==> config.mk <==
export PLATFORM = ihp-sg13g2
export DESIGN_NAME = adc_data_framer
export DESIGN_NICKNAME = d
export VERILOG_FILES = /design/src/rtl/adc_data_framer.sv
export SDC_FILE = /design/constraint.sdc
export NUM_CORES = 1
export LEC_CHECK = 0
export ABC_CLOCK_PERIOD_IN_PS = 3100
export CORE_MARGIN = 24
export CORE_UTILIZATION = 35
export DETAILED_ROUTE_END_ITERATION = 8
export DONT_BUFFER_PORTS = 1
export PLACE_DENSITY_LB_ADDON = 0.08
export SETUP_SLACK_MARGIN = 0.4
export SLEW_MARGIN = 30
export SYNTH_ARGS = -nofsm -noshare
export SYNTH_HDL_FRONTEND = slang
export SYNTH_SLANG_ARGS = --single-unit
==> constraint.sdc <==
create_clock -name clk -period 3.1 [get_ports clk]
set_clock_uncertainty 0.15 [all_clocks]
set_input_delay 0.775 -clock clk [delete_from_list [all_inputs] [get_ports clk]]
set_output_delay 0.775 -clock clk [all_outputs]
set_load 0.02 [all_outputs]
==> src/rtl/adc_data_framer.sv <==
// rtl/adc_data_framer.sv - frames buffered ADC samples with header, count, payload, pad and tail words
module adc_data_framer #(
  parameter int unsigned FRAME_LEN   = 256,
  parameter logic [15:0] HEADER_WORD = 16'hEB90,
  parameter logic [15:0] TAIL_WORD   = 16'h5A5A
) (
  input  logic        clk,
  input  logic        reset,
  input  logic        Acq_Start_Stop,
  input  logic [15:0] Sample_Data,
  input  logic        Sample_Valid,
  input  logic        ext_fifo_full,
  output logic [15:0] ext_fifo_din,
  output logic        ext_fifo_wr_en,
  output logic [15:0] Frame_Count,
  output logic        Overflow_Flag,
  output logic        Busy
);

  typedef enum logic [2:0] {
    S_IDLE, S_HEADER, S_COUNT, S_PAYLOAD, S_PAD, S_TAIL
  } state_t;

  localparam logic [11:0] LAST_IDX = 12'(FRAME_LEN - 1);

  state_t      state_q, state_d;
  logic [15:0] mem_q [4];
  logic [15:0] mem_d [4];
  logic [1:0]  wr_ptr_q, wr_ptr_d, rd_ptr_q, rd_ptr_d;
  logic [2:0]  cnt_q, cnt_d;
  logic [11:0] pcnt_q, pcnt_d;
  logic [15:0] fc_q, fc_d;
  logic        ovf_q, ovf_d;
  logic        acq_q, acq_d;
  logic [15:0] din_q, din_d;
  logic        wr_en_q, wr_en_d;

  logic        buf_empty, buf_full, can_write;
  logic        do_write, do_pop, frame_done;
  logic [15:0] word;
  logic        push, drop, arm, flush;

  assign buf_empty = (cnt_q == 3'd0);
  assign buf_full  = (cnt_q == 3'd4);
  assign can_write = !ext_fifo_full;

  // State register plus all datapath flops; reset abandons any partial frame
  always_ff @(posedge clk) begin
    if (reset) begin
      state_q  <= S_IDLE;
      for (int i = 0; i < 4; i++) mem_q[i] <= '0;
      wr_ptr_q <= '0;
      rd_ptr_q <= '0;
      cnt_q    <= '0;
      pcnt_q   <= '0;
      fc_q     <= '0;
      ovf_q    <= 1'b0;
      acq_q    <= 1'b0;
      din_q    <= '0;
      wr_en_q  <= 1'b0;
    end else begin
      state_q  <= state_d;
      mem_q    <= mem_d;
      wr_ptr_q <= wr_ptr_d;
      rd_ptr_q <= rd_ptr_d;
      cnt_q    <= cnt_d;
      pcnt_q   <= pcnt_d;
      fc_q     <= fc_d;
      ovf_q    <= ovf_d;
      acq_q    <= acq_d;
      din_q    <= din_d;
      wr_en_q  <= wr_en_d;
    end
  end

  // Next-state: every write-state only advances on a cycle the external FIFO has room
  always_comb begin
    state_d = state_q;
    case (state_q)
      S_IDLE:    if (Acq_Start_Stop && !buf_empty) state_d = S_HEADER;
      S_HEADER:  if (can_write) state_d = S_COUNT;
      S_COUNT:   if (can_write) state_d = S_PAYLOAD;
      S_PAYLOAD: begin
        if (can_write) begin
          if (!buf_empty && pcnt_q == LAST_IDX) state_d = S_TAIL;
          else if (buf_empty && !Acq_Start_Stop) state_d = S_PAD;
        end
      end
      S_PAD:     if (can_write && pcnt_q == LAST_IDX) state_d = S_TAIL;
      S_TAIL:    if (can_write) state_d = S_IDLE;
      default:   state_d = S_IDLE;
    endcase
  end

  // Output decode: which word (if any) goes to the external FIFO this cycle
  always_comb begin
    do_write   = 1'b0;
    do_pop     = 1'b0;
    frame_done = 1'b0;
    word       = '0;
    case (state_q)
      S_HEADER:  if (can_write) begin do_write = 1'b1; word = HEADER_WORD; end
      S_COUNT:   if (can_write) begin do_write = 1'b1; word = fc_q; end
      S_PAYLOAD: if (can_write && !buf_empty) begin
        do_write = 1'b1;
        do_pop   = 1'b1;
        word     = mem_q[rd_ptr_q];
      end
      S_PAD:     if (can_write) begin do_write = 1'b1; word = 16'h0000; end
      S_TAIL:    if (can_write) begin do_write = 1'b1; word = TAIL_WORD; frame_done = 1'b1; end
      default:   ;
    endcase
  end

  // Sample buffer, counters and sticky flag; a full buffer drops even if a pop happens this cycle
  always_comb begin
    arm   = (state_q == S_IDLE) && Acq_Start_Stop && !acq_q;
    push  = Sample_Valid && Acq_Start_Stop && !buf_full;
    drop  = Sample_Valid && buf_full;
    flush = !Acq_Start_Stop && (frame_done || state_q == S_IDLE);

    mem_d    = mem_q;
    wr_ptr_d = wr_ptr_q;
    rd_ptr_d = rd_ptr_q;
    cnt_d    = cnt_q;
    if (flush) begin
      wr_ptr_d = '0;
      rd_ptr_d = '0;
      cnt_d    = '0;
    end else begin
      if (push) begin
        mem_d[wr_ptr_q] = Sample_Data;
        wr_ptr_d        = wr_ptr_q + 2'd1;
      end
      if (do_pop) rd_ptr_d = rd_ptr_q + 2'd1;
      cnt_d = cnt_q + {2'b00, push} - {2'b00, do_pop};
    end

    pcnt_d = pcnt_q;
    if (frame_done) pcnt_d = '0;
    else if (do_write && (state_q == S_PAYLOAD || state_q == S_PAD)) pcnt_d = pcnt_q + 12'd1;

    fc_d = fc_q;
    if (arm) fc_d = '0;
    else if (frame_done) fc_d = fc_q + 16'd1;

    ovf_d = ovf_q;
    if (arm) ovf_d = 1'b0;
    if (drop) ovf_d = 1'b1;

    acq_d   = Acq_Start_Stop;
    wr_en_d = do_write;
    din_d   = do_write ? word : din_q;
  end

  assign ext_fifo_din   = din_q;
  assign ext_fifo_wr_en = wr_en_q;
  assign Frame_Count    = fc_q;
  assign Overflow_Flag  = ovf_q;
  assign Busy           = (state_q != S_IDLE);

endmodule

# Yosys cells after proc, flatten, opt, wreduce, memory -nomap -nowiden
# Cells that the tools add are included.
totals:
  ff_bits: 121
  out_inout_bits: 35
  inputBits: 21
  word_cells: 97
op_classes:
  n_lt_le_gt_ge: 3
  n_eq_ne: 14
  bitwise_logic: 3
  muxes: 27
  add_sub_neg: 6
  n_reduce_logical: 30
ops:
  columns: ["operator", "count"]
  rows:
  - ["$mux W16", 6]
  - ["$bwmux W64", 1]
  - ["$pmux W16 S4", 1]
  - ["$bmux W16 S2", 1]
  - ["$demux W16 S2", 1]
  - ["$mux W3", 8]
  - ["$pmux W3 S6", 1]
  - ["$add A16 B1 Y16 const B", 1]
  - ["$mux W15", 1]
  - ["$logic_and A1 B1 Y1", 13]
  - ["$add A12 B1 Y12 const B", 1]
  - ["$eq A12 B8 Y1 const B", 1]
  - ["$ne A2 B2 Y1 const B", 6]
  - ["$eq A3 B3 Y1 const B", 3]
  - ["$reduce_and A7 Y1", 1]
  - ["$eq A3 B2 Y1 const B", 2]
  - ["$ge A3 B3 Y1 const B", 2]
  - ["$logic_not A3 Y1", 2]
  - ["$mux W1", 6]
  - ["$not A2 Y3", 2]
  - ["$reduce_or A2 Y1", 3]
  - ["$logic_not A1 Y1", 5]
  - ["$add A2 B1 Y2 const B", 2]
  - ["$reduce_or A4 Y1", 1]
  - ["11 further kinds", 12]

# Depth between registers and ports, before layout
# Gate-level depths: netlist of run 1.
logic_depth:
  depth_word: 6
  depth_mapped: 9

# Worst setup path after synthesis of run 1
# Ideal clock, no wire load.
synth_timing:
  path_type: "input to register"
  start: "input ext_fifo_full"
  end: "register fc_q[15] (netlist: Frame_Count[15])"
  stages: 8
  path_buffers: 3
  t_required_ps: 2832
  setup_slack_ps: 955
  arrival_time_ps: 1877
  path_cell_list: "buf_16 > nand2b_2 > buf_8 > nor4_2 > and4_1 > buf_8 > nand4_1 > mux2_1"
synth_between:
  elab_chain_cells: 2
synth_lines:
  columns: ["element", "line", "source"]
  rows:
  - ["start: declaration", "12", "input logic ext_fifo_full,"]
  - ["$mux W1", "110", "S_TAIL: if (can_write) begin do_write = 1'b1; word = TAIL_WORD; frame_done = 1'b1; end"]
  - ["$mux W1", "101", "case (state_q)"]
  - ["end signal: assignment", "56", "fc_q <= '0;"]
  - ["end signal: assignment", "68", "fc_q <= fc_d;"]
  - ["end: declaration", "32", "logic [15:0] fc_q, fc_d;"]
# No other way between the ends.
# A chain may end at the register's enable or synchronous reset.

# Worst setup path after layout of run 1
layout_timing:
  start: "register state_q[1]"
  end: "output Busy"
layout_between:
  elab_chain_cells: 1
layout_lines:
  columns: ["element", "line", "source"]
  rows:
  - ["start: declaration", "26", "state_t state_q, state_d;"]
  - ["start signal: assignment", "62", "state_q <= state_d;"]
  - ["$reduce_bool A3 Y1", "160", "assign Busy = (state_q != S_IDLE);"]
  - ["end: declaration", "17", "output logic Busy"]
# No other way between the ends.

==> metrics.txt, run 1 <==
GR Util All Layers 0.0635; nets 829; Worst VDD drop 9.44 mV; htree depth 5; Post-CTS Setup Bufs 0; Clock Sinks 121; failing checks fanout limit; RSZ-0062 raised after global routing no; Die Width 227 um; Post-synth top cells 148 x nand2_1, 121 x dfrbpq_1, 89 x a21oi_1; grt total ovfl 0; max_slew headroom 0.757; PD cells 326 nW/um^2; largest cells by area after synthesis dfrbpq_1 53%, nand2_1 9.6%, a21oi_1 7.2%; vias per cell 5.91; cell taking the most area after synthesis dfrbpq_1; root buffer cell buf_8; Initial Util 0.361; share of cells above drive strength 1 0.0664; cell total after placement 757; worst-case reg-to-reg path depth 6; initial DRC count 258; Switching Share 0.154; DR WL Metal3 10800 um; area delta synth->final 19.7%; register clock-pin slew on the reported worst setup and hold paths 0.02 ns; Reg power frac 0.492; Resized Gates After CTS 0; area share of the largest cell type after synthesis 0.529; Post-Layout Cell Count 813; post-synth cell types 35; die height 227 um; Vias 4807; number of hold buffers added after CTS 0; setup slack, reg-to-reg 1.22 ns; max-slew violations 0; Hold WS 0.139 ns; first-pass GRT wire length 36500 um; initial antenna violation count 0; fin crit share 0.642; Metal4 wire length 251 um; die area 51500 um^2; internal power 3700 uW; Netlist Area Pre-Place 11200 um^2; GPL Wtd Cong 0.495; Top Layer Used Metal4; #FFs+latches synth 121; Hold Startpoint mem_q[16]; synth warn 1; min cycle time layout 1.99 ns; Metal2 wire length 13000 um; highest clock rate 502 MHz; max-fanout violation count 1; CP arrival 1.07 ns; number of global-route vias before repair 5033; core area 31000 um^2; Clock Latency Late Sink 0.37 ns; P_sw 675 uW; tap cells 0; PortBufs 0; CP Max Fanout 7; TritonCTS clock tree built; Detail Placement HPWL 17500 um; Routed Antenna Nets 0; Total Routed Length 24000 um; Post-Syn Instances 650; Cells on Worst Hold Path 2; Gate power share 0.019; Hold Vio Cnt, Final 0; r2r startpoint state_q[1]; Worst setup EP type output port; Max Cap Violations 0; WHS Endpoint mem_q[16]; most common cell in the netlist nand2_1; wire per inst 29.5 um; row count 46; TNS Setup 0 ns; largest net degree at the start of global routing 82; total power 4380 uW; DRC 0; Clk pwr share 0.489; P_leak 1.16 uW; status finished with violations; Startpoint Class flip-flop; Setup CP Type flip-flop to output port; number of I/O pins 56; Worst Hold Class flip-flop to flip-flop; Worst Path Required 2.17 ns; setup violators final 0; R2R Path End ext_fifo_din[7]; syn avg cell area 17.3 um^2; Synth Flop Type dfrbpq_1; CTS buffer count 49; Clock Path Buffers 3; register area share after synthesis 0.529; antenna fix cells 0; drt pass-1 iters 4; Worst Tran Pin Value 0.610 ns
## per-stage QoR
step / utilization / worst slack (ns) / instance area (um^2)
after global routing: 0.432 / 0.962 / 13400
after global placement: 0.383 / 0.775 / 11900
after detailed placement: 0.383 / 0.734 / 11900
after CTS: 0.432 / 1.08 / 13400
after floorplan: - / 0.955 / 12100
final: 0.432 / 1.11 / 13400
## power by group through the flow
stage                     Clock (uW)  Sequential (uW)  Combinational [uW]
final                           2140             2150                82.3
after global routing            2260             2150                94.6
after CTS                       2170             2150                81.5
after detailed placement           0             2170                81.3
after global placement             0             2170                80.0
after floorplan                    0             2160                76.4
## metal layers
metal / vias up / global-route usage
Metal1: 2548 / -
Metal2: 2214 / 0.157
Metal3: 45 / 0.103
Metal4: 0 / 0.0000852
Metal5: - / 0
## sequential cells by signal, indices dropped and copies added (netlist names), 2 cells and up
register	cells
Frame_Count	16
pcnt_q	12
state_q	3
cnt_q	3
rd_ptr_q	2
ext_fifo_din	16
mem_q	64
wr_ptr_q	2
## worst max-delay path: stages, from the launching register on
cell and delay (ns):
dfrbpq_1 0.22, nor3_1 0.24, inv_1 0.23
## layout by cell type, fill, tap and decap left out, types with 5 or more instances in the layout
cell / synthesis / final
o21ai_1: 25 / 25
mux2_1: 8 / 8
nor3_1: 12 / 12
and2_1: 12 / 12
mux4_1: 16 / 16
nand3_1: 15 / 15
xnor2_1: 9 / 9
nor2_1: 51 / 51
buf_1: 38 / 38
or3_1: 9 / 9
inv_1: 11 / 18
dfrbpq_1: 121 / 121
nand3b_1: 6 / 6
buf_8: 3 / 33
tiehi: 1 / 121
buf_16: 1 / 16
and3_1: 6 / 6
xor2_1: 9 / 9
nand2_1: 148 / 148
a22oi_1: 5 / 5
a21oi_1: 89 / 89
a221oi_1: 12 / 12
nand2b_1: 7 / 7
## cells by family after synthesis
kind of cell              share of synthesized area
AOI/OAI and AO/OA                             0.117
and+or+nand+nor                               0.215
DFF                                           0.529
muxes                                        0.0673
buffers and inverters                        0.0481
other                                      0.000647
xor gates and xnor gates                     0.0233
## final cells by class
type | instances | area (um^2)
inverter | 11 | 59.9
timing repair buffer | 38 | 276
multi-input combinational | 466 | 4740
clock inverter | 7 | 38.1
tie | 121 | 878
fill | 1901 | 17600
sequential | 121 | 5930
clock buffer | 49 | 1500
## how the worst max path moves through the flow
stage,startpoint,end,slack (ns),cells after the start
after floorplan,ext_fifo_full,Frame_Count[15],0.95,8
after CTS,state_q[1],Busy,1.08,2
after global routing,state_q[1],Busy,0.96,2
final,state_q[1],Busy,1.11,2
after global placement,ext_fifo_full,ext_fifo_din[14],0.77,6
after detailed placement,ext_fifo_full,ext_fifo_din[7],0.73,6
No activity file was read; power rests on OpenSTA's default activity.
==> run 2, diff against run 1 <==
- ABC_CLOCK_PERIOD_IN_PS: 3100 -> 1950
- clock period: 3.1 -> 1.95 ns (I/O delays scaled with it)
==> metrics.txt, run 2 (same netlist as run 1, synthesis figures left out) <==
antenna fix cells 0 (unchanged); tap cells 0 (unchanged); Detail Placement HPWL 17900 um (was 17500 um); Die Width 227 um (unchanged); cell total after placement 774 (was 757); # fillers 1900 (was 1901); setup slack, reg-to-reg 0.43 ns (was 1.22 ns); wire per inst 28.8 um (was 29.5 um); Gate power share 0.021 (was 0.019); initial DRC count 197 (was 258); Clock Sinks 121 (unchanged); total power 6980 uW (was 4380 uW); root buffer cell buf_8 (unchanged); register clock-pin slew on the reported worst setup and hold paths 0.02 ns (about the same); grt peak-use layer Metal2 (unchanged); Most flops, register mem_q (unchanged); number of I/O pins 56 (unchanged); Worst setup EP type flip-flop (was output port); TritonCTS clock tree built (unchanged); PD cells 506 nW/um^2 (was 326 nW/um^2); status finished with violations (unchanged); max-slew violations 0 (unchanged); fin crit share 0.780; P_leak 1.14 uW (was 1.16 uW); Vias 5002 (was 4807); die area 51500 um^2 (unchanged); Worst VDD drop 16.7 mV (was 9.44 mV); row count 46 (unchanged); htree depth 5 (unchanged); max-fanout violation count 1 (unchanged); area delta synth->final 22.9% (was 19.7%); Clk pwr share 0.488 (was 0.489); Metal2 Use GR 0.160 (was 0.157); Worst Tran Pin Value 0.424 ns (was 0.610 ns); CP arrival 1.61 ns (was 1.07 ns); Clock Path Buffers 3 (unchanged); Routed Antenna Nets 0 (unchanged); first-pass GRT wire length 36500 um (about the same); Worst Path Required 2.04 ns (was 2.17 ns); GR Util All Layers 0.0634 (was 0.0635); P_sw 1080 uW (was 675 uW); initial antenna violation count 0 (unchanged); min cycle time layout 1.52 ns; DRC 0 (unchanged); GPL Wtd Cong 0.485 (was 0.495); Post-Layout Cell Count 838 (was 813); Clock Latency Late Sink 0.37 ns (about the same); Total Routed Length 24200 um (was 24000 um); PortBufs 0 (unchanged); nets 854 (was 829); commonest non-fill, non-tap cell in the layout nand2_1 (unchanged); Reg power frac 0.490 (was 0.492); Worst Hold Class input pin to flip-flop (was flip-flop to flip-flop); routing usage on Metal4 0 (was 0.0000852); TNS Setup 0 ns (unchanged); grt total ovfl 0 (unchanged); Metal3 usage 0.0998 (was 0.103); core area 31000 um^2 (unchanged); Startpoint Class flip-flop (unchanged); CTS buffer count 49 (unchanged); Switching Share 0.155 (was 0.154); Setup CP Type flip-flop to flip-flop (was flip-flop to output port); drt pass-1 iters 4 (unchanged); number of global-route vias before repair 5136 (was 5033); max_slew headroom 0.831 (was 0.757); failing checks fanout limit (unchanged); Max Cap Violations 0 (unchanged); highest clock rate 657 MHz; internal power 5900 uW (was 3700 uW); Hold Vio Cnt, Final 0 (unchanged); setup violators final 0 (unchanged); Initial Util 0.361 (unchanged); die height 227 um (unchanged); CP Max Fanout 8 (was 7); vias per cell 5.97 (was 5.91); max reg flops 64 (unchanged); commonest cells after routing, fill and taps aside 148 x nand2_1, 121 x tiehi, 115 x dfrbpq_1, 89 x a21oi_1, 50 x nor2_1 (was 148 x nand2_1, 121 x dfrbpq_1, 121 x tiehi, 89 x a21oi_1, 51 x nor2_1); largest net degree at the start of global routing 82 (unchanged); RSZ-0062 raised after global routing yes (was no); share of cells above drive strength 1 0.104 (was 0.0664)
run 2: changes by cell type in the layout (fill, tap and decap cells not counted), sizes merged:
cell  previous run  this run
buf             87       112
run 2: path summary, 6_finish.rpt:
path | from | to | cells past startpoint
worst min register to register | mem_q[61] | mem_q[61] | 2
worst max-delay path | cnt_q[0] | mem_q[7] | 6
worst max register to register | cnt_q[0] | mem_q[7] | 6
worst min-delay path | reset | mem_q[22] | 1
run 2: final cells by class:
| type | instances | area, um^2 | share of cell area |
|---|---|---|---|
| Clock buffer | 49 | 1500 | 0.109 |
| Clock inverter | 7 | 38.1 | 0.00276 |
| Inverter | 11 | 61.7 | 0.00448 |
| Multi-Input combinational cell | 466 | 4790 | 0.348 |
| Sequential cell | 121 | 5940 | 0.431 |
| Tie cell | 121 | 878 | 0.0637 |
| Timing Repair Buffer | 63 | 568 | 0.0412 |
run 2: critical path: stages (launching register included):
cell and delay (ns):
dfrbpq_1 0.25, nor2_1 0.10, a21oi_1 0.24, and3_1 0.30
buf_2 0.19, nand2_1 0.08, a21oi_1 0.08
run 2: through the flow:
step,cell area (um^2),utilization,setup slack [ns],hold WS [ns]
after floorplan,12100,-,0.135,0.127
after global placement,12100,0.388,0.230,0.133
after detailed placement,12100,0.388,0.202,0.138
after CTS,13700,0.440,0.379,0.0307
after global routing,13800,0.444,0.312,0.0181
final,13800,0.444,0.429,0.0259
run 2: routing by layer:
metal / up-vias / routed length, um / share of wire
Metal5: - / 22 / 0.00091
Metal4: 6 / 325 / 0.013
Metal3: 85 / 10500 / 0.44
Metal2: 2313 / 13300 / 0.55
Metal1: 2598 / - / -
run 2: what timing repair did:
| item | CTS | global route |
|---|---|---|
| hold buffers | 0 | 0 |
| setup endpoints to repair | 21 | 65 |
| pin swaps | 1 | 5 |
| setup buffers | 2 | 6 |
| resized for setup | 11 | 12 |
run 2: power by group through the flow:
| stage | logic, uW | clock network [uW] | registers, uW |
|---|---|---|---|
| 4_1_cts | 140 | 3450 | 3420 |
| 3_3_place_gp | 137 | 0 | 3450 |
| 5_1_grt | 169 | 3590 | 3420 |
| 2_1_floorplan | 121 | 0 | 3440 |
| 6_report | 149 | 3410 | 3420 |
| 3_5_place_dp | 138 | 0 | 3450 |
==> run 3, diff against run 2 <==
- ABC_CLOCK_PERIOD_IN_PS: 1950 -> 1540
- clock period: 1.95 -> 1.54 ns (I/O delays scaled with it)
==> metrics.txt, run 3 (same netlist as run 1, synthesis figures left out) <==
max-fanout violation count 2 (was 1); vias per cell 5.64 (was 5.97); initial antenna violation count 0 (unchanged); RSZ-0062 raised after global routing yes (unchanged); tap cells 0 (unchanged); Worst Hold Class input pin to flip-flop (unchanged); Clock Path Buffers 3 (unchanged); htree depth 5 (unchanged); DRC 0 (unchanged); Max Cap Violations 0 (unchanged); number of I/O pins 56 (unchanged); row count 46 (unchanged); CTS buffer count 49 (unchanged); die height 227 um (unchanged); max-slew violations 0 (unchanged); GR Util All Layers 0.0700 (was 0.0634); worst-case reg-to-reg path depth 7 (was 6); max_slew headroom 0.840 (was 0.831); core area 31000 um^2 (unchanged); number of global-route vias before repair 5722 (was 5136); post-placement cell area 12500 um^2 (was 12100 um^2); Initial Util 0.361 (unchanged); first-pass GRT wire length 40900 um (was 36500 um); Worst Path Required 1.64 ns (was 2.04 ns); register clock-pin slew on the reported worst setup and hold paths 0.02 ns (about the same); Clock Sinks 121 (unchanged); grt total ovfl 0 (unchanged); die area 51500 um^2 (unchanged); commonest cells after routing, fill and taps aside 121 x tiehi, 106 x nand2_2, 83 x dfrbpq_1, 83 x buf_8, 71 x a21oi_2 (was 148 x nand2_1, 121 x tiehi, 115 x dfrbpq_1, 89 x a21oi_1, 50 x nor2_1); max reg flops 64 (unchanged); Routed Antenna Nets 0 (unchanged); Startpoint Class flip-flop (unchanged); Setup CP Type flip-flop to flip-flop (unchanged); Worst setup EP type flip-flop (unchanged); CP Max Fanout 5 (was 8); Final Worst Setup Slack 0.105 ns (was 0.429 ns); TNS Setup 0 ns (unchanged); Clock Latency Late Sink 0.37 ns (about the same); Hold WS -0.0571 ns (was 0.0259 ns); root buffer cell buf_8 (unchanged); P_leak 1.02 uW (was 1.14 uW); Detail Placement HPWL 18300 um (was 17900 um); Vias 5429 (was 5002); Die Width 227 um (unchanged); status finished with violations (unchanged); min cycle time layout 1.44 ns (was 1.52 ns); antenna fix cells 0 (unchanged); share of cells above drive strength 1 0.418 (was 0.104); nets 979 (was 854); wire per inst 28.1 um (was 28.8 um); TritonCTS clock tree built (unchanged); highest clock rate 697 MHz (was 657 MHz); setup violators final 0 (unchanged); Layout Utilization 0.538 (was 0.444); Total Routed Length 27000 um (was 24200 um); failing checks hold timing, fanout limit (was fanout limit); design area 16700 um^2 (was 13800 um^2); Worst VDD drop 7.42 mV (was 16.7 mV); drt pass-1 iters 4 (unchanged); fin crit share 0.932 (was 0.780); PortBufs 0 (unchanged); Cells on Worst Hold Path 1 (unchanged); initial DRC count 271 (was 197); PD cells 539 nW/um^2 (was 506 nW/um^2); CP arrival 1.54 ns (was 1.61 ns); pre-CTS setup slack 0.0163 ns (was 0.202 ns); Hold Vio Cnt, Final 60 (was 0); area delta synth->final 49.0% (was 22.9%); Worst Tran Pin Value 0.401 ns (was 0.424 ns); GPL Wtd Cong 0.502 (was 0.485); commonest non-fill, non-tap cell in the layout tiehi (was nand2_1); Most flops, register mem_q (unchanged); largest net degree at the start of global routing 82 (unchanged)
-- run 3: timing repair --
action	4_1_cts	5_1_grt
setup buffers	76	20
gates cloned	0	0
endpoints found under the setup margin	155	154
endpoints found under the hold margin	76	15
pin swaps	84	75
gates resized for setup	253	78
hold buffers	18	1
-- run 3: stage by stage --
step / total power [uW] / std cells
6_report: 9000 / 963
3_5_place_dp: 4550 / 792
5_1_grt: 9250 / 963
2_1_floorplan: 4530 / 770
4_1_cts: 9010 / 942
3_3_place_gp: 4550 / 792
-- run 3: worst paths after layout --
check,startpoint,end,slack (ns)
max,state_q[2],Frame_Count[15],0.10
min reg2reg,mem_q[42],mem_q[42],0.15
max reg2reg,state_q[2],Frame_Count[15],0.10
min,reset,mem_q[1],-0.06
-- run 3: cell type report --
| type | instances | area [um^2] |
|---|---|---|
| repair buffers | 188 | 2540 |
| flip-flops and latches | 121 | 6000 |
| tie cells | 121 | 878 |
| clock inverters | 7 | 38.1 |
| clock buffers | 49 | 1500 |
| inverters | 11 | 65.3 |
| multi-input cells | 466 | 5690 |
| fillers | 1703 | 14300 |
-- run 3: critical path: stages, from the launching register on --
cell and delay (ns):
dfrbpq_2 0.20, buf_2 0.08, nand2b_2 0.08, buf_1 0.10, nor4_2 0.18, and4_1 0.24
nand4_1 0.14, mux2_1 0.16
-- run 3: where the power goes --
group / internal [uW] / switching (uW)
Clock: 3090 / 1260
Combinational: 139 / 181
Sequential: 4320 / 22.2
-- run 3: layer usage --
layer / up-vias / routed length (um) / global-route usage
Metal3: 94 / 11300 / 0.107
Metal4: 0 / 471 / 0.000681
Metal2: 2485 / 15300 / 0.180
Metal5: - / 0 / 0
Metal1: 2850 / - / -
